File: src/rtl/button_pkg.sv
// Shared types and width helpers for the front-panel button conditioner.
// Imported by the per-channel conditioner and the array top.
package button_pkg;

  typedef enum logic [1:0] {
    MODE_PRESS   = 2'b00,
    MODE_RELEASE = 2'b01,
    MODE_BOTH    = 2'b10,
    MODE_REPEAT  = 2'b11
  } mode_t;

  typedef enum logic [1:0] {
    IDLE   = 2'b00,
    HELD   = 2'b01,
    REPEAT = 2'b10
  } rep_state_t;

  localparam int MODE_W = 2;

  // Bits needed to hold values 0..maxVal, never less than one.
  function automatic int cntWidth(input int maxVal);
    return (maxVal < 1) ? 1 : $clog2(maxVal + 1);
  endfunction

  function automatic int maxOf(input int a, input int b);
    return (a > b) ? a : b;
  endfunction

endpackage

File: src/rtl/button_channel.sv
// One button: synchroniser, debounce counter, edge detect and the
// hold-to-repeat state machine, producing a registered level and pulse.
module button_channel
  import button_pkg::*;
#(
  parameter int SYNC_STAGES     = 2,
  parameter int DEBOUNCE_CYCLES = 4,
  parameter int ACTIVE_LOW      = 1,
  parameter int REPEAT_DELAY    = 8,
  parameter int REPEAT_PERIOD   = 3
) (
  input  logic  Clk,
  input  logic  nRst,
  input  logic  Pin,
  input  mode_t Mode,
  output logic  Level,
  output logic  Pulse
);

  localparam logic            IDLE_PIN    = (ACTIVE_LOW != 0);
  localparam int              DB_W        = cntWidth(DEBOUNCE_CYCLES);
  localparam logic [DB_W-1:0] DB_LAST     = DB_W'(DEBOUNCE_CYCLES - 1);
  localparam int              REP_W       = cntWidth(maxOf(REPEAT_DELAY - 1, REPEAT_PERIOD - 1));
  localparam logic [REP_W-1:0] DELAY_LOAD  = REP_W'(REPEAT_DELAY - 1);
  localparam logic [REP_W-1:0] PERIOD_LOAD = REP_W'(REPEAT_PERIOD - 1);

  logic [SYNC_STAGES-1:0] syncReg;
  logic                   pressed;

  logic                   levelReg, levelNext;
  logic [DB_W-1:0]        dbCntReg, dbCntNext;
  logic                   commit, rise, fall;

  rep_state_t             stateReg, stateNext;
  logic [REP_W-1:0]       repCntReg, repCntNext;
  logic                   repPulse, edgePulse;
  logic                   pulseReg, pulseNext;

  // Sync flops rest at the idle pin level so reset never looks like a press.
  always_ff @(posedge Clk or negedge nRst) begin
    if (!nRst) begin
      syncReg <= {SYNC_STAGES{IDLE_PIN}};
    end else begin
      syncReg <= {syncReg[SYNC_STAGES-2:0], Pin};
    end
  end

  assign pressed = (ACTIVE_LOW != 0) ? ~syncReg[SYNC_STAGES-1] : syncReg[SYNC_STAGES-1];

  always_comb begin
    commit    = 1'b0;
    dbCntNext = '0;
    levelNext = levelReg;
    if (pressed != levelReg) begin
      if (dbCntReg == DB_LAST) begin
        commit    = 1'b1;
        levelNext = ~levelReg;
      end else begin
        dbCntNext = dbCntReg + DB_W'(1);
      end
    end
  end

  assign rise = commit & ~levelReg;
  assign fall = commit &  levelReg;

  always_comb begin
    edgePulse = 1'b0;
    case (Mode)
      MODE_PRESS:   edgePulse = rise;
      MODE_RELEASE: edgePulse = fall;
      MODE_BOTH:    edgePulse = rise | fall;
      MODE_REPEAT:  edgePulse = rise;
      default:      edgePulse = 1'b0;
    endcase
  end

  // A committing fall wins over a repeat that would land in the same cycle.
  always_comb begin
    stateNext  = stateReg;
    repCntNext = repCntReg;
    repPulse   = 1'b0;
    if ((Mode != MODE_REPEAT) || fall) begin
      stateNext  = IDLE;
      repCntNext = '0;
    end else begin
      case (stateReg)
        IDLE: begin
          if (rise) begin
            stateNext  = HELD;
            repCntNext = DELAY_LOAD;
          end
        end
        HELD, REPEAT: begin
          if (repCntReg == '0) begin
            repPulse   = 1'b1;
            stateNext  = REPEAT;
            repCntNext = PERIOD_LOAD;
          end else begin
            repCntNext = repCntReg - REP_W'(1);
          end
        end
        default: begin
          stateNext  = IDLE;
          repCntNext = '0;
        end
      endcase
    end
  end

  assign pulseNext = edgePulse | repPulse;

  always_ff @(posedge Clk or negedge nRst) begin
    if (!nRst) begin
      levelReg  <= 1'b0;
      dbCntReg  <= '0;
      stateReg  <= IDLE;
      repCntReg <= '0;
      pulseReg  <= 1'b0;
    end else begin
      levelReg  <= levelNext;
      dbCntReg  <= dbCntNext;
      stateReg  <= stateNext;
      repCntReg <= repCntNext;
      pulseReg  <= pulseNext;
    end
  end

  assign Level = levelReg;
  assign Pulse = pulseReg;

endmodule

File: src/rtl/button_pulse_array.sv
// Front-panel button conditioner: N_CH independent channels sharing one
// pulse mode, plus a registered "any button event" flag.
module button_pulse_array
  import button_pkg::*;
#(
  parameter int N_CH            = 4,
  parameter int SYNC_STAGES     = 2,
  parameter int DEBOUNCE_CYCLES = 4,
  parameter int ACTIVE_LOW      = 1,
  parameter int REPEAT_DELAY    = 8,
  parameter int REPEAT_PERIOD   = 3
) (
  input  logic              Clk,
  input  logic              nRst,
  input  logic [N_CH-1:0]   SignalIn,
  input  logic [MODE_W-1:0] Mode,
  output logic [N_CH-1:0]   Level,
  output logic [N_CH-1:0]   PulseOut,
  output logic              AnyPulse
);

  mode_t modeSel;
  logic  anyPulseReg;

  assign modeSel = mode_t'(Mode);

  generate
    for (genvar gi = 0; gi < N_CH; gi++) begin : g_ch
      button_channel #(
        .SYNC_STAGES     (SYNC_STAGES),
        .DEBOUNCE_CYCLES (DEBOUNCE_CYCLES),
        .ACTIVE_LOW      (ACTIVE_LOW),
        .REPEAT_DELAY    (REPEAT_DELAY),
        .REPEAT_PERIOD   (REPEAT_PERIOD)
      ) uChannel (
        .Clk   (Clk),
        .nRst  (nRst),
        .Pin   (SignalIn[gi]),
        .Mode  (modeSel),
        .Level (Level[gi]),
        .Pulse (PulseOut[gi])
      );
    end
  endgenerate

  // Registered from the already-registered pulses, so it trails by one cycle.
  always_ff @(posedge Clk or negedge nRst) begin
    if (!nRst) begin
      anyPulseReg <= 1'b0;
    end else begin
      anyPulseReg <= |PulseOut;
    end
  end

  assign AnyPulse = anyPulseReg;

endmodule

File: config.mk
export PLATFORM = ihp-sg13g2
export DESIGN_NAME = button_pulse_array
export DESIGN_NICKNAME = d
export VERILOG_FILES = /design/src/rtl/button_pkg.sv /design/src/rtl/button_channel.sv /design/src/rtl/button_pulse_array.sv
export SDC_FILE = /design/constraint.sdc
export NUM_CORES = 1
export LEC_CHECK = 0
export BUFFER_PORTS_ARGS = -buffer_cell sg13g2_buf_2
export CAP_MARGIN = 20
export CORE_ASPECT_RATIO = 0.6
export CORE_MARGIN = 22
export CORE_UTILIZATION = 59
export CTS_BUF_LIST = sg13g2_buf_8 sg13g2_buf_16
export DETAILED_ROUTE_END_ITERATION = 8
export HOLD_SLACK_MARGIN = 0.05
export PLACE_DENSITY = 0.81
export SETUP_SLACK_MARGIN = 0.3
export SLEW_MARGIN = 10
export SYNTH_ARGS = -nofsm -noshare
export SYNTH_HDL_FRONTEND = slang
export SYNTH_HIERARCHICAL = 1
export SYNTH_SLANG_ARGS = --single-unit
export TNS_END_PERCENT = 30
File: constraint.sdc
create_clock -name Clk -period 1.32 [get_ports Clk]
set_clock_uncertainty 0.1 [all_clocks]
set_input_delay 0.198 -clock Clk [delete_from_list [all_inputs] [get_ports Clk]]
set_output_delay 0.198 -clock Clk [all_outputs]
set_load 0.02 [all_outputs]
File: ihp-sg13g2_excerpts/config.mk
# Some lines of ihp-sg13g2/config.mk
# The design's config.mk overrides what is set with ?=.
export DONT_USE_CELLS += \
sg13g2_lgcp_1 \
sg13g2_sighold \
sg13g2_slgcp_1 \
sg13g2_dfrbp_2
export MIN_ROUTING_LAYER    ?= Metal2
export MAX_ROUTING_LAYER    ?= Metal5
File: ihp-sg13g2_excerpts/tech.lef
# Some lines of ihp-sg13g2/lef/sg13g2_tech.lef
LAYER Metal1
  TYPE ROUTING ;
  DIRECTION HORIZONTAL ;
  PITCH 0.42 ;
  WIDTH 0.16 ;
END Metal1
LAYER Metal2
  TYPE ROUTING ;
  DIRECTION VERTICAL ;
  PITCH 0.48 ;
  WIDTH 0.20 ;
END Metal2
LAYER Metal3
  TYPE ROUTING ;
  DIRECTION HORIZONTAL ;
  PITCH 0.42 ;
  WIDTH 0.20 ;
END Metal3
LAYER Metal4
  TYPE ROUTING ;
  DIRECTION VERTICAL ;
  PITCH 0.48 ;
  WIDTH 0.20 ;
END Metal4
LAYER Metal5
  TYPE ROUTING ;
  DIRECTION HORIZONTAL ;
  PITCH 0.42 ;
  WIDTH 0.20 ;
END Metal5
# Some lines of ihp-sg13g2/lef/sg13g2_stdcell.lef
SITE CoreSite
  CLASS CORE ;
  SIZE 0.48 BY 3.78 ;
END CoreSite
File: ihp-sg13g2_excerpts/setRC.tcl
# Some lines of ihp-sg13g2/setRC.tcl
# Resistance in kohm and capacitance in pF, per um of wire. Final timing uses extracted values instead.
set_layer_rc -layer Metal2 -resistance 2.53519E-03 -capacitance 1.69121E-04
set_layer_rc -layer Metal3 -resistance 1.54329E-03 -capacitance 1.82832E-04
set_layer_rc -layer Metal4 -resistance 6.31424E-04 -capacitance 1.66454E-04
set_layer_rc -layer Metal5 -resistance 6.84051E-04 -capacitance 8.57431E-05
set_wire_rc -signal -resistance 2.07259E-03 -capacitance 1.73072E-04
set_wire_rc -clock -resistance 2.48603E-03 -capacitance 1.44812E-04
File: ihp-sg13g2_excerpts/cells.lib
/* Excerpt of the cell library that the flow read, with its values unchanged. Cells: for some kinds
   of gate, the type with the most instances after synthesis (run 1). Some cells of the worst setup
   path after synthesis (run 1) are included. Delay tables are given for some arcs of that path.
   Other cells, attributes and tables are omitted. */
/* ihp-sg13g2/lib/sg13g2_stdcell_typ_1p20V_25C.lib */
library (sg13g2_stdcell_typ_1p20V_25C) {
  delay_model : table_lookup;
  capacitive_load_unit (1,pf);
  leakage_power_unit : "1pW";
  time_unit : "1ns";
  voltage_unit : "1V";
  input_threshold_pct_fall : 50;
  input_threshold_pct_rise : 50;
  nom_temperature : 25;
  nom_voltage : 1.2;
  output_threshold_pct_fall : 50;
  output_threshold_pct_rise : 50;
  slew_lower_threshold_pct_fall : 20;
  slew_lower_threshold_pct_rise : 20;
  slew_upper_threshold_pct_fall : 80;
  slew_upper_threshold_pct_rise : 80;
  operating_conditions (sg13g2_stdcell_typ_1p20V_25C) {
    process : 1;
    temperature : 25;
    voltage : 1.2;
  }
  lu_table_template (TIMING_DELAY_7x7ds1) {
    variable_1 : input_net_transition;
    variable_2 : total_output_net_capacitance;
  }
  cell (sg13g2_dfrbpq_1) {
    area : 48.9888;
    cell_leakage_power : 510.516;
    pin (Q) {
      direction : "output";
      function : "IQ";
      timing () {
        related_pin : "CLK";
        timing_sense : non_unate;
        timing_type : rising_edge;
        cell_rise (TIMING_DELAY_7x7ds1) {
          index_1 ("0.0186, 0.0966, 0.174, 0.3294, 0.6408, 1.263, 2.5074");
          index_2 ("0.001, 0.0234, 0.039, 0.0648, 0.108, 0.18, 0.3");
          values ( \
            "0.156312, 0.221556, 0.264872, 0.336742, 0.456284, 0.655461, 0.98727", \
            "0.193883, 0.259702, 0.303134, 0.374646, 0.494267, 0.693571, 1.02603", \
            "0.219552, 0.28525, 0.328671, 0.400172, 0.519756, 0.718981, 1.05283", \
            "0.258003, 0.323679, 0.367198, 0.438686, 0.558207, 0.75734, 1.0894", \
            "0.313349, 0.378983, 0.422406, 0.494019, 0.613563, 0.812697, 1.14462", \
            "0.389671, 0.455303, 0.498808, 0.570266, 0.689911, 0.889149, 1.22102", \
            "0.492522, 0.55849, 0.601935, 0.673454, 0.793027, 0.992345, 1.32417" \
          );
        }
      }
    }
    pin (CLK) {
      direction : "input";
      capacitance : 0.00276968;
    }
    pin (D) {
      direction : "input";
      capacitance : 0.00141962;
    }
    pin (RESET_B) {
      direction : "input";
      capacitance : 0.00508666;
    }
    ff (IQ,IQN) {
      clear : "RESET_B'";
      clocked_on : "CLK";
      next_state : "D";
    }
  }
  cell (sg13g2_nor2_1) {
    area : 7.2576;
    cell_leakage_power : 82.9235;
    pin (Y) {
      direction : "output";
      function : "!(A+B)";
      timing () {
        related_pin : "A";
        timing_sense : negative_unate;
        timing_type : combinational;
        cell_rise (TIMING_DELAY_7x7ds1) {
          index_1 ("0.0186, 0.0966, 0.174, 0.3294, 0.6408, 1.263, 2.5074");
          index_2 ("0.001, 0.0234, 0.039, 0.0648, 0.108, 0.18, 0.3");
          values ( \
            "0.0419479, 0.172917, 0.262696, 0.410879, 0.65908, 1.07259, 1.76256", \
            "0.0656106, 0.20404, 0.294121, 0.442904, 0.691418, 1.10509, 1.79543", \
            "0.078468, 0.231196, 0.322426, 0.471306, 0.720053, 1.13415, 1.82326", \
            "0.0942048, 0.278964, 0.376611, 0.528871, 0.778382, 1.19248, 1.88214", \
            "0.113173, 0.354733, 0.468592, 0.635964, 0.89528, 1.31255, 2.0027", \
            "0.138483, 0.462657, 0.607311, 0.806095, 1.09842, 1.54006, 2.23976", \
            "0.171975, 0.607649, 0.801928, 1.06065, 1.41535, 1.92632, 2.68189" \
          );
        }
      }
    }
    pin (A) {
      direction : "input";
      capacitance : 0.00304068;
    }
    pin (B) {
      direction : "input";
      capacitance : 0.00291906;
    }
  }
  cell (sg13g2_o21ai_1) {
    area : 9.072;
    cell_leakage_power : 126.64;
    pin (Y) {
      direction : "output";
      function : "!((A1+A2)*B1)";
    }
    pin (A1) {
      direction : "input";
      capacitance : 0.00337155;
    }
    pin (A2) {
      direction : "input";
      capacitance : 0.0033406;
    }
    pin (B1) {
      direction : "input";
      capacitance : 0.00320963;
    }
  }
}
---- Yosys cells after proc, flatten, opt, wreduce, memory -nomap -nowiden ----
Index checks and enable logic that the tools add are counted.
cells by class
  bitwise gates (word level) .............. 24
  mux-type cells .......................... 64
  equal/unequal tests ..................... 28
  $add $sub $neg .......................... 8
  reduce and logical (&&, ||, !) cells .... 27
operator list
  operator               count
  $mux W3                20
  $mux W2                12
  $ne A3 B1 Y1 const B   8
  $pmux W3 S2            4
  $mux W1                20
  $pmux W2 S2            4
  $reduce_and A2 Y1      8
  $add A3 B1 Y3 const B  4
  $eq A2 B2 Y1 const B   6
  $eq A3 B2 Y1 const B   4
  $logic_not A3 Y1       4
  $pmux W1 S3            4
  $sub A3 B1 Y3 const B  4
  $eq A2 B1 Y1 const B   5
  $logic_not A2 Y1       5
  $reduce_or A2 Y1       5
  $and A1 B1 Y1          8
  $not A1 Y1             8
  $or A1 B1 Y1           8
  $logic_or A1 B1 Y1     4
  $ne A1 B1 Y1           4
  $reduce_or A4 Y1       1
  $ne A2 B2 Y1 const B   1
storage, ports and cells
  word-level logic and storage cells ...... 176
  output and inout bits ................... 9
  register bits after elaboration ......... 49

---- Depth between registers and ports, before layout ----
Gate-level depths: netlist (run 1).
  word-level depth ........................ 7
  mapped depth ............................ 4

---- By module ----
Netlist (run 1), hierarchy kept.
modules (own cells, without submodules)
  module              area each (um^2)  sequential area each (um^2)  cells each  instances
  button_channel      1055.8            587.9                        61          4
  button_pulse_array  63.5              49.0                         2           1

---- Least setup slack after synthesis (run 1) ----
No wires, ideal clock.
  kind .................................... register to register
  from .................................... register g_ch[0].uChannel.levelReg
  to ...................................... register g_ch[0].uChannel.repCntReg[2]
  stages on the path, launching flop included .. 5
  data required time ...................... 1.091 ns
  arrival time ............................ 0.766 ns
  clock period less this slack ............ 0.995 ns
  path buffers ............................ 0
  slack ................................... 0.325 ns
  cell sequence ........................... dfrbpq_1 -> xnor2_1 -> nor2_1 -> a22oi_1 -> o21ai_1
on the way
  longest elaborated chain between the ends .. 5
  elaborated cells between the ends (all ways) .. 8
ends and longest elaborated chain
  element                                                   RTL line               source
  start: declaration                                        button_channel.sv:30   logic levelReg, levelNext;
  start signal: assignment                                  button_channel.sv:121  levelReg <= levelNext;
  $ne A1 B1 Y1                                              button_channel.sv:54   if (pressed != levelReg) begin
  $mux W1                                                   button_channel.sv:54
  $and A1 B1 Y1                                             button_channel.sv:65   assign fall = commit & levelReg;
  $logic_or A1 B1 Y1                                        button_channel.sv:83   if ((Mode != MODE_REPEAT) || fall) begin
  $ne A3 B1 Y1 (no line) / $mux W3 (equally long branches)  -
  end signal: assignment                                    button_channel.sv:124  repCntReg <= repCntNext;
  end: declaration                                          button_channel.sv:35   logic [REP_W-1:0] repCntReg, repCntNext;
Several ways; a longest one is shown, not always the timed one.
A chain may end at the register's enable or synchronous reset.

---- Final worst setup path (run 1) ----
  from .................................... register g_ch[0].uChannel.dbCntReg[2]
  to ...................................... register g_ch[0].uChannel.repCntReg[1]
on the way
  longest elaborated chain between the ends .. 6
  elaborated cells between the ends (all ways) .. 8
ends and longest elaborated chain
  element                                                   RTL line               source
  start: declaration                                        button_channel.sv:31   logic [DB_W-1:0] dbCntReg, dbCntNext;
  start signal: assignment                                  button_channel.sv:122  dbCntReg <= dbCntNext;
  $eq A3 B2 Y1 *                                            button_channel.sv:55   if (dbCntReg == DB_LAST) begin
  $mux W1 *                                                 button_channel.sv:55
  $mux W1 *                                                 button_channel.sv:54
  $and A1 B1 Y1                                             button_channel.sv:65
  $logic_or A1 B1 Y1                                        button_channel.sv:83
  $ne A3 B1 Y1 (no line) / $mux W3 (equally long branches)  -
Mark *: on every way between the ends. The rest lies on a longest branch, timed or not.

---- Use of the excerpt's cells after synthesis (run 1) ----
cells by type
  cell              count  total area (um^2)
  dfrbpq_1          49     2400.5
  nor2_1            28     203.2
  o21ai_1           24     217.7
  other types (16)  145    1465.4
  all cells         246    4286.8

---- Worst setup path after synthesis (run 1), arc by arc ----
No wires, ideal clock.
launch
  kind .................................... register to register
  launch clock arrival .................... 0.0000 ns
arc by arc
  cell      arc       edge in and out  slew at the input (ns)  fanout  load (pF)  cell delay (ns)  arrival at the output (ns)
  dfrbpq_1  CLK to Q  rise to rise     0.0000                  6       0.0392     0.2563           0.2563
  xnor2_1   A to Y    rise to fall     0.1663                  5       0.0151     0.1664           0.4227
  nor2_1    A to Y    fall to rise     0.1180                  5       0.0151     0.1585           0.5812
  a22oi_1   A1 to Y   rise to fall     0.1589                  1       0.0032     0.1040           0.6852
  o21ai_1   A2 to Y   fall to rise     0.0693                  1       0.0014     0.0806           0.7658
at the end point
  arrival time ............................ 0.7658 ns
  data required time ...................... 1.0909 ns
  slack ................................... 0.3252 ns

==> flow_summary.json, run 1 <==
{
  "status": "complete, no violations",
  "viasPerCell": 6.121,
  "intPower_uw": 3161,
  "tritoncts": "built",
  "rsz0062_at_grt": "yes",
  "wl_metal4_um": 123,
  "firstDrtPassIters": 4,
  "core-area_um2": 7063,
  "min_path_type": "flop to flop",
  "cp-startpoint": "g_ch[0].uChannel/dbCntReg[2]",
  "clkLatencyLatePin_ns": 0.17,
  "drv_fanout": 0,
  "synth-main-ff-cell": "dfrbpq_1",
  "routed_wirelength_um": 7136,
  "gp_congestion": 0.4802,
  "cts_buffer_depth": 2,
  "synthXorXnorAreaFrac_pct": 6.772,
  "yosysWarningCount": 7,
  "hpwl_um": 4814,
  "fin_crit_sh_pct": 75.24,
  "hold_depth": 0,
  "cts-root-buf": "buf_8",
  "syn_to_final_growth_pct": 18.79,
  "rr_worst_depth": 5,
  "grt_first_pass_wirelength_um": 11640,
  "dieArea_um2": 16950,
  "syn_nets": 254,
  "crit-reg2reg-launch": "g_ch[0].uChannel/dbCntReg[2]",
  "clkPwrFrac_pct": 22.0,
  "seqCellArea_um2": 2415,
  "arrival_ns": 0.95,
  "crit_fanout": 4,
  "synth_commonest_cells": "dfrbpq_1, nor2_1, o21ai_1",
  "die_w_um": 154.1,
  "grt_pass1_vias": 2006,
  "clk_pin_slew_ns": 0.03,
  "synth_comb_area_leader": "simple AND/OR/NAND/NOR gates",
  "fillCellCount": 298,
  "grt_overflow": 0,
  "crit_path_end_kind": "flop",
  "synth-simple-area-share_pct": 21.50,
  "worst_setup_path_start_kind": "flop",
  "io_buffers": 16,
  "rows": 17,
  "synth.largest_area_cell": "dfrbpq_1",
  "ys_types": 19,
  "wl_per_cell_um": 22.23,
  "min_period_ns": 0.9931,
  "vdd_ir_drop_max_uv": 11890,
  "drive_gt1_share_pct": 17.76,
  "drv_cap": 0,
  "utilization_pct": 72.10,
  "io_pins": 17,
  "synth.most_common_cell": "dfrbpq_1",
  "tightest_slew_ns": 0.2664,
  "slew_headroom_pct": 89.38,
  "yosys_register_bits": 49,
  "finalSetupTns_ns": 0,
  "synth_area_per_cell_um2": 17.43,
  "min-delay-start": "g_ch[3].uChannel/syncReg[0]",
  "nNetsFinal": 324,
  "grt.total_usage_pct": 6.077,
  "synth-compound-area-share_pct": 12.51,
  "multi_input_area_um2": 1836,
  "slew_violations": 0,
  "cts_max_level": 3,
  "cts_inserted_buffers": 9,
  "seqPwrFrac_pct": 60.5,
  "initial_utilization_pct": 60.70,
  "switching_power_uw": 886.4,
  "drt_iter0_markers": 100,
  "fmax_ghz": 1.007,
  "ant_nets": 0,
  "yosys-top-cells-area": "dfrbpq_1, o21ai_1, nor2_1, xnor2_1, a22oi_1",
  "power.share.switching_pct": 21.90,
  "crit_type": "flop to flop",
  "yosysTopAreaCellShare_pct": 56.00,
  "drc_errors": 0,
  "taps": 0,
  "synth_mux_area_share_pct": 1.693,
  "p_per_area_nw_per_um2": 794.8,
  "ys_seq_area_share_pct": 56.00,
  "vias": 1965,
  "hold_viol": 0,
  "synthesis.area_um2": 4287,
  "syn_inst": 246,
  "cp_data_required_time_ns": 1.27,
  "setup_viol": 0,
  "wl_metal2_um": 3872,
  "antenna_found_initial": 0,
  "wl_metal3_um": 3136,
  "pwr-share-comb_pct": 17.5,
  "die_h_um": 110.0,
  "power_leakage_uw": 0.1595,
  "grt_max_degree": 9,
  "diodes": 0,
  "cts_sinks": 49
}
-- per-layer routing --
metal	vias up	share of wire, %	GRT usage, %
Metal5	-	0.042	0
Metal4	2	1.7	0.1091
Metal3	29	44	10.09
Metal2	895	54	14.64
Metal1	1039	-	-
-- cell families after synthesis --
| family | count (synthesis) |
|---|---|
| compound gates | 56 |
| xor+xnor | 20 |
| buf+inv | 12 |
| flops | 49 |
| mux | 4 |
| simple gates | 105 |
-- metrics by stage --
| step | hold WS (ns) | instance area, um^2 | power, uW | setup slack [ns] | instances |
|---|---|---|---|---|---|
| after floorplan | 0.08358 | 4287 | 2824 | 0.3252 | 246 |
| after global placement | 0.08436 | 4554 | 3021 | 0.2062 | 278 |
| after detailed placement | 0.08422 | 4554 | 3042 | 0.1595 | 278 |
| after CTS | 0.09097 | 4979 | 3981 | 0.2398 | 309 |
| after global routing | 0.09363 | 5093 | 4223 | 0.2693 | 321 |
| final | 0.09083 | 5093 | 4048 | 0.3269 | 321 |
-- power by group through the flow --
stage	clock, uW	combinational (uW)	sequential (uW)
after floorplan	0	351	2470
after global placement	0	567	2450
after CTS	906	628	2450
after detailed placement	0	578	2460
after global routing	965	785	2470
final	890	708	2450
-- worst max-delay path: stages (launching register included) --
cell      delay, ns
dfrbpq_1       0.18
nand3b_1       0.12
buf_4          0.11
or4_2          0.20
a22oi_1        0.10
a21oi_1        0.07
-- layout by cell type, fill, tap and decap left out --
cell type | netlist | routed
and2_1 | 8 | 8
nand2_1 | 20 | 20
nand2b_1 | 8 | 8
mux2_1 | 4 | 4
dfrbpq_2 | 0 | 8
dlygate4sd3_1 | 0 | 4
buf_2 | 0 | 26
or4_2 | 4 | 4
xor2_1 | 8 | 8
nor2_2 | 0 | 4
or2_2 | 4 | 4
or4_1 | 1 | 1
buf_4 | 0 | 2
a21oi_1 | 16 | 16
inv_1 | 12 | 19
dfrbpq_1 | 49 | 41
o21ai_1 | 24 | 24
buf_8 | 0 | 9
nand3_1 | 4 | 4
nor3_1 | 8 | 8
buf_1 | 0 | 27
nor2_1 | 28 | 24
nor2b_1 | 16 | 16
a22oi_1 | 16 | 16
nand3b_1 | 4 | 4
xnor2_1 | 12 | 12
-- area by class of cell --
| class | count | area share (%) |
|---|---|---|
| flip-flops and latches | 49 | 47.42 |
| repair buffers | 59 | 10.33 |
| inverters | 12 | 1.283 |
| multi-input cells | 185 | 36.05 |
| clock inverters | 7 | 0.7481 |
| clock buffers | 9 | 4.168 |
-- sequential cells by signal, indices dropped and copies added, names as in the netlist --
name                     flops
g_ch.uChannel/stateReg       8
g_ch.uChannel/Pulse          4
g_ch.uChannel/Level          4
g_ch.uChannel/syncReg        8
g_ch.uChannel/repCntReg     12
AnyPulse                     1
g_ch.uChannel/dbCntReg      12
-- worst paths after layout --
| path | slack (ns) | to |
|---|---|---|
| min reg2reg | 0.09 | g_ch[3].uChannel/syncReg[1] |
| max reg2reg | 0.33 | g_ch[0].uChannel/repCntReg[1] |
| min | 0.09 | g_ch[3].uChannel/syncReg[1] |
| min in group asynchronous | 0.13 | g_ch[1].uChannel/repCntReg[1] |
| max | 0.33 | g_ch[0].uChannel/repCntReg[1] |
| max in group asynchronous | 0.62 | g_ch[3].uChannel/Pulse |
-- timing repair --
| action | CTS | global route |
|---|---|---|
| setup endpoints to repair | 24 | 24 |
| setup buffers | 11 | 12 |
| resized for setup | 4 | 11 |
| hold buffers | 4 | 0 |
| endpoints found under the hold margin | 4 | 0 |
| pin swaps | 5 | 13 |
No activity file was read; power rests on OpenSTA's default activity.
==> run 2, diff against run 1 <==
CORE_UTILIZATION = 53   (was 59)
PLACE_DENSITY = 0.77   (was 0.81)
clock period = 0.9 ns   (was 1.32 ns; I/O delays follow)
==> run 2 against run 1 <==
Effect of this change:
- the flow now finishes with violations (hold timing, setup timing)
- register-to-register slack worse by 0.49 ns
- core utilization is 1.2 points higher
- clock power is 47% higher
- critical path depth stayed put
- fmax is 6.7% lower
- die area is 7.4% higher
- via count is 9.0% higher
- non-clock buffer count is 51 higher
- cell count is 16% higher
- critical endpoint is now g_ch[2].uChannel/repCntReg[2]
- largest cell class unchanged
- largest power group unchanged
==> flow_summary.json, run 2 (synthesis results as in run 1) <==
{
  "io_buffers": 16,
  "seqCellArea_um2": 2426,
  "min_period_ns": 1.064,
  "setup_viol": 24,
  "reg2reg_slack_ns": -0.16,
  "dieArea_um2": 18200,
  "final_common_cell": "buf_1",
  "min_path_type": "input pin to flop",
  "wl_metal2_um": 4385,
  "cp-startpoint": "g_ch[2].uChannel/dbCntReg[2]",
  "hpwl_um": 5499,
  "wl_metal4_um": 351,
  "tritoncts": "built",
  "setup_slack_ns": -0.1640,
  "grt_max_degree": 9,
  "p_total_uw": 6481,
  "crit_type": "flop to flop",
  "crit_chain": "nand3b_1, buf_2, o21ai_1, buf_2, o21ai_1",
  "p_per_area_nw_per_um2": 1123,
  "grt_first_pass_wirelength_um": 12490,
  "taps": 0,
  "drv_fanout": 0,
  "clk_pin_slew_ns": 0.03,
  "clkLatencyLatePin_ns": 0.18,
  "violations": "hold timing, setup timing",
  "critPathSlowestCell": "dfrbpq_1",
  "drive_gt1_share_pct": 24.73,
  "firstDrtPassIters": 4,
  "cp-endpoint": "g_ch[2].uChannel/repCntReg[2]",
  "finalSetupTns_ns": -1.910,
  "worst_setup_path_start_kind": "flop",
  "vdd_ir_drop_max_uv": 23880,
  "hold_viol": 4,
  "fmax_ghz": 0.9398,
  "final_cell_mix": "buf_1, dfrbpq_1, buf_2",
  "wl_metal3_um": 3225,
  "grt_pass1_vias": 2176,
  "syn_to_final_growth_pct": 34.66,
  "slew_violations": 0,
  "initial_utilization_pct": 54.47,
  "crit_fanout": 4,
  "crit_path_end_kind": "flop",
  "drc_errors": 0,
  "tightest_slew_ns": 0.2950,
  "multi_input_area_um2": 1885,
  "antenna_found_initial": 0,
  "routed_wirelength_um": 7961,
  "rr_worst_depth": 5,
  "viasPerCell": 5.758,
  "slew_headroom_pct": 88.24,
  "reg2reg_to": "g_ch[2].uChannel/repCntReg[2]",
  "fin_crit_sh_pct": 118.2,
  "crit_cells": 5,
  "gp_congestion": 0.4795,
  "arrival_ns": 1.02,
  "drt_iter0_markers": 113,
  "cts_buffer_depth": 2,
  "grt.total_usage_pct": 6.127,
  "ant_nets": 0,
  "nNetsFinal": 375,
  "fillCellCount": 366,
  "rows": 18,
  "hold_ws_ns": -0.03862,
  "die_h_um": 113.7,
  "cts_sinks": 49,
  "cts_max_level": 3,
  "power_leakage_uw": 0.1715,
  "wl_per_cell_um": 21.40,
  "die_w_um": 160.1,
  "cts-root-buf": "buf_8",
  "io_pins": 17,
  "vias": 2142,
  "core-area_um2": 7871,
  "cp_num_buf_inv": 2,
  "cp_data_required_time_ns": 0.86,
  "crit_family": "buffers and inverters",
  "drv_cap": 0,
  "reg_top3": "g_ch.uChannel/dbCntReg: 12 flops, g_ch.uChannel/repCntReg: 12 flops",
  "postPlaceCellArea_um2": 5142,
  "rsz0062_at_grt": "yes",
  "crit-reg2reg-launch": "g_ch[2].uChannel/dbCntReg[2]",
  "diodes": 0,
  "fin_area_um2": 5773,
  "grt_overflow": 0,
  "status": "finished, violations left",
  "slowest_delay_ns": 0.19,
  "cts_inserted_buffers": 9
}
-- run 2: layout make-up --
class | instances | area share (%)
Inverter | 12 | 1.131
Sequential cell | 49 | 42.02
Clock buffer | 9 | 3.677
Clock inverter | 7 | 0.6600
Timing Repair Buffer | 110 | 19.86
Multi-Input combinational cell | 185 | 32.65
-- run 2: worst min-delay path by stage --
| stage | startpoint | to | slack (ns) | cells past startpoint |
|---|---|---|---|---|
| 6_report | SignalIn[2] | g_ch[2].uChannel/syncReg[0] | -0.04 | 2 |
| 5_1_grt | SignalIn[2] | g_ch[2].uChannel/syncReg[0] | -0.05 | 2 |
| 4_1_cts | SignalIn[2] | g_ch[2].uChannel/syncReg[0] | -0.05 | 2 |
| 3_5_place_dp | g_ch[1].uChannel/syncReg[0] | g_ch[1].uChannel/syncReg[1] | 0.08 | 0 |
| 3_3_place_gp | g_ch[2].uChannel/syncReg[0] | g_ch[2].uChannel/syncReg[1] | 0.08 | 0 |
| 2_1_floorplan | g_ch[0].uChannel/syncReg[0] | g_ch[0].uChannel/syncReg[1] | 0.08 | 0 |
-- run 2: timing repair --
item,CTS,global route
gates resized for setup,32,21
endpoints found under the hold margin,4,4
cloned,0,0
setup buffers,7,5
setup endpoints to repair,50,58
pin swaps,22,18
-- run 2: layer usage --
layer | global-route usage [%] | part of all wire (%)
Metal5 | 0 | 0
Metal4 | 0 | 4.4
Metal3 | 9.227 | 41
Metal2 | 16.33 | 55
-- run 2: through the flow --
stage	cells	setup slack, ns	hold slack, ns	utilization, %
2_1_floorplan	246	-0.08109	0.08358	-
3_3_place_gp	344	-0.09811	0.08415	65.33
3_5_place_dp	344	-0.1315	0.08422	65.33
4_1_cts	367	-0.1007	-0.05047	71.46
5_1_grt	372	-0.2399	-0.04889	73.35
6_report	372	-0.1640	-0.03862	73.35
-- run 2: power breakdown --
group | internal, uW | switching (uW) | total (uW)
registers | 3410 | 139 | 3550
clock network | 759 | 554 | 1310
logic | 865 | 756 | 1620
==> run 3, diff against run 2 <==
==> constraint.sdc (replaced) <==
create_clock -name Clk -period 0.9 [get_ports Clk]
set_clock_uncertainty 0.1 [all_clocks]
set_input_delay 0.09 -clock Clk [delete_from_list [all_inputs] [get_ports Clk]]
set_output_delay 0.09 -clock Clk [all_outputs]
set_load 0.02 [all_outputs]
==> run 3 against run 2 <==
Effect of this change:
- the run ends with setup timing unresolved
- largest cell class unchanged
- critical path depth is the same
- highest routed layer unchanged
- sequential share of layout area shrank 0.081 points
- clock power is essentially flat
- flip-flop and latch count is the same
- die area is the same
- core utilization is essentially flat
- setup slack gained 0.050 ns
- critical endpoint is now g_ch[2].uChannel/repCntReg[1]
- combinational power shrank 9%
- cell count is the same
==> flow_summary.json, run 3 (synthesis results as in run 1) <==
{
  "intPower_uw": 4922,
  "reg2reg_to": "g_ch[2].uChannel/repCntReg[1]",
  "drt_iter0_markers": 159,
  "power_leakage_uw": 0.1751,
  "drc_errors": 0,
  "hold_viol": 0,
  "tightest_slew_ns": 0.2729,
  "final_common_cell": "buf_1",
  "wl_metal3_um": 3223,
  "ctsHoldBuffers": 4,
  "dieArea_um2": 18200,
  "io_pins": 17,
  "die_h_um": 113.7,
  "core-area_um2": 7871,
  "cts_max_level": 3,
  "initial_utilization_pct": 54.47,
  "wl_per_cell_um": 21.02,
  "fmax_ghz": 0.9865,
  "crit_chain": "nand3b_1, buf_1, or4_2, a22oi_1, a21oi_1",
  "power.share.switching_pct": 22.41,
  "antenna_found_initial": 0,
  "pwr-share-comb_pct": 23.4,
  "slowest_delay_ns": 0.20,
  "grt_overflow": 0,
  "fillCellCount": 345,
  "switching_power_uw": 1422,
  "crit_type": "flop to flop",
  "p_per_area_nw_per_um2": 1099,
  "viasPerCell": 5.667,
  "gp_congestion": 0.4767,
  "min_path_type": "input pin to async pin",
  "cts-root-buf": "buf_8",
  "grt_first_pass_wirelength_um": 12460,
  "drive_gt1_share_pct": 24.73,
  "crit_family": "simple AND/OR/NAND/NOR gates",
  "clkPwrFrac_pct": 20.8,
  "worst_setup_path_start_kind": "flop",
  "cts_sinks": 49,
  "vias": 2108,
  "setup_slack_ns": -0.1137,
  "firstDrtPassIters": 4,
  "taps": 0,
  "rsz0062_at_grt": "yes",
  "rr_worst_depth": 5,
  "syn_to_final_growth_pct": 34.62,
  "cts_buffer_depth": 2,
  "min_period_ns": 1.014,
  "cp_data_required_time_ns": 0.86,
  "cts_inserted_buffers": 9,
  "cp_num_buf_inv": 1,
  "clkLatencyLatePin_ns": 0.18,
  "diodes": 0,
  "p_total_uw": 6344,
  "crit_fanout": 2,
  "final_cell_mix": "buf_1, dfrbpq_1, buf_2",
  "hold_ws_ns": 0.03991,
  "slew_headroom_pct": 89.12,
  "drv_cap": 0,
  "grt_pass1_vias": 2138,
  "critPathSlowestCell": "or4_2",
  "hpwl_um": 5579,
  "tritoncts": "built",
  "ant_nets": 0,
  "die_w_um": 160.1,
  "wl_metal4_um": 391,
  "setup_viol": 23,
  "vdd_ir_drop_max_uv": 11020,
  "fin_crit_sh_pct": 112.6,
  "io_buffers": 16,
  "seqPwrFrac_pct": 55.8,
  "status": "finished, violations left",
  "violations": "setup timing",
  "grt_max_degree": 9,
  "reg_top3": "g_ch.uChannel/dbCntReg: 12 flops, g_ch.uChannel/repCntReg: 12 flops",
  "routed_wirelength_um": 7819,
  "clk_pin_slew_ns": 0.03,
  "grt.total_usage_pct": 6.050,
  "reg2reg_slack_ns": -0.11,
  "nNetsFinal": 375,
  "crit-reg2reg-launch": "g_ch[2].uChannel/dbCntReg[0]",
  "wl_metal2_um": 4204,
  "crit_path_end_kind": "flop",
  "slew_violations": 0,
  "arrival_ns": 0.97,
  "drv_fanout": 0,
  "rows": 18
}
==> run 3: cell types whose count changed in the layout (fill, tap and decap cells not counted), moves of 3 or more <==
cell           delta
buf_1             -6
buf_2             +4
dlygate4sd3_1     +4
dfrbpq_1          +3
dfrbpq_2          -3
nand2_1           -3
nand2_2           +3
nor2_1            +3
nor2_2            -3
==> run 3: routing by layer <==
| metal | global-route usage (%) | vias to the layer above | share of wire (%) |
|---|---|---|---|
| Metal2 | 15.83 | 914 | 54 |
| Metal1 | - | 1135 | - |
| Metal4 | 0.1050 | 0 | 5.0 |
| Metal5 | 0 | - | 0 |
| Metal3 | 9.246 | 59 | 41 |
==> run 3: metrics by stage <==
stage	setup WS (ns)	area [um^2]	instances	TNS, ns	util, %
4_1_cts	-0.07165	5670	365	-0.7927	72.04
5_1_grt	-0.2028	5772	372	-3.123	73.33
6_report	-0.1137	5772	372	-1.623	73.33
3_3_place_gp	-0.1022	5089	335	-0.7831	64.66
3_5_place_dp	-0.1144	5089	335	-1.188	64.66
2_1_floorplan	-0.08109	4291	246	-1.081	-
==> run 3: worst reg2reg max path, stage by stage (launching register included) <==
cell and delay, ns:
dfrbpq_1 0.19, nand3b_1 0.13, buf_1 0.11, or4_2 0.20
a22oi_1 0.09, a21oi_1 0.07
==> run 3: worst max path at each step <==
| stage | from | end | slack [ns] | cells after the start |
|---|---|---|---|---|
| 3_3_place_gp | g_ch[3].uChannel/dbCntReg[1] | g_ch[3].uChannel/Pulse | -0.10 | 5 |
| 6_report | g_ch[2].uChannel/dbCntReg[0] | g_ch[2].uChannel/repCntReg[1] | -0.11 | 5 |
| 4_1_cts | g_ch[3].uChannel/dbCntReg[0] | g_ch[3].uChannel/repCntReg[1] | -0.07 | 4 |
| 3_5_place_dp | g_ch[3].uChannel/dbCntReg[1] | g_ch[3].uChannel/repCntReg[2] | -0.11 | 5 |
| 5_1_grt | g_ch[3].uChannel/dbCntReg[0] | g_ch[3].uChannel/repCntReg[0] | -0.20 | 6 |
| 2_1_floorplan | g_ch[1].uChannel/Level | g_ch[1].uChannel/repCntReg[2] | -0.08 | 4 |
==> run 3: what timing repair did <==
action	in CTS	in global routing
setup buffers	10	7
hold endpoints to repair	5	1
setup endpoints to repair	50	50
resized for setup	32	15
gates cloned	0	0
pin swaps	21	22
==> run 3: final cells by class <==
type,instances,area (um^2),share of cell area [%]
sequential,49,2420,41.94
timing repair buffer,110,1145,19.84
clock buffer,9,212.3,3.678
multi-input combinational,185,1891,32.76
inverter,12,65.32,1.132
clock inverter,7,38.10,0.6602
==> run 3: power by group through the flow <==
| stage | clock network [uW] | logic (uW) | registers, uW |
|---|---|---|---|
| detailed placement | 0 | 1180 | 3530 |
| global route | 1420 | 1630 | 3560 |
| global placement | 0 | 1140 | 3520 |
| finish | 1320 | 1480 | 3540 |
| CTS | 1350 | 1420 | 3530 |
| floorplan | 0 | 513 | 3630 |
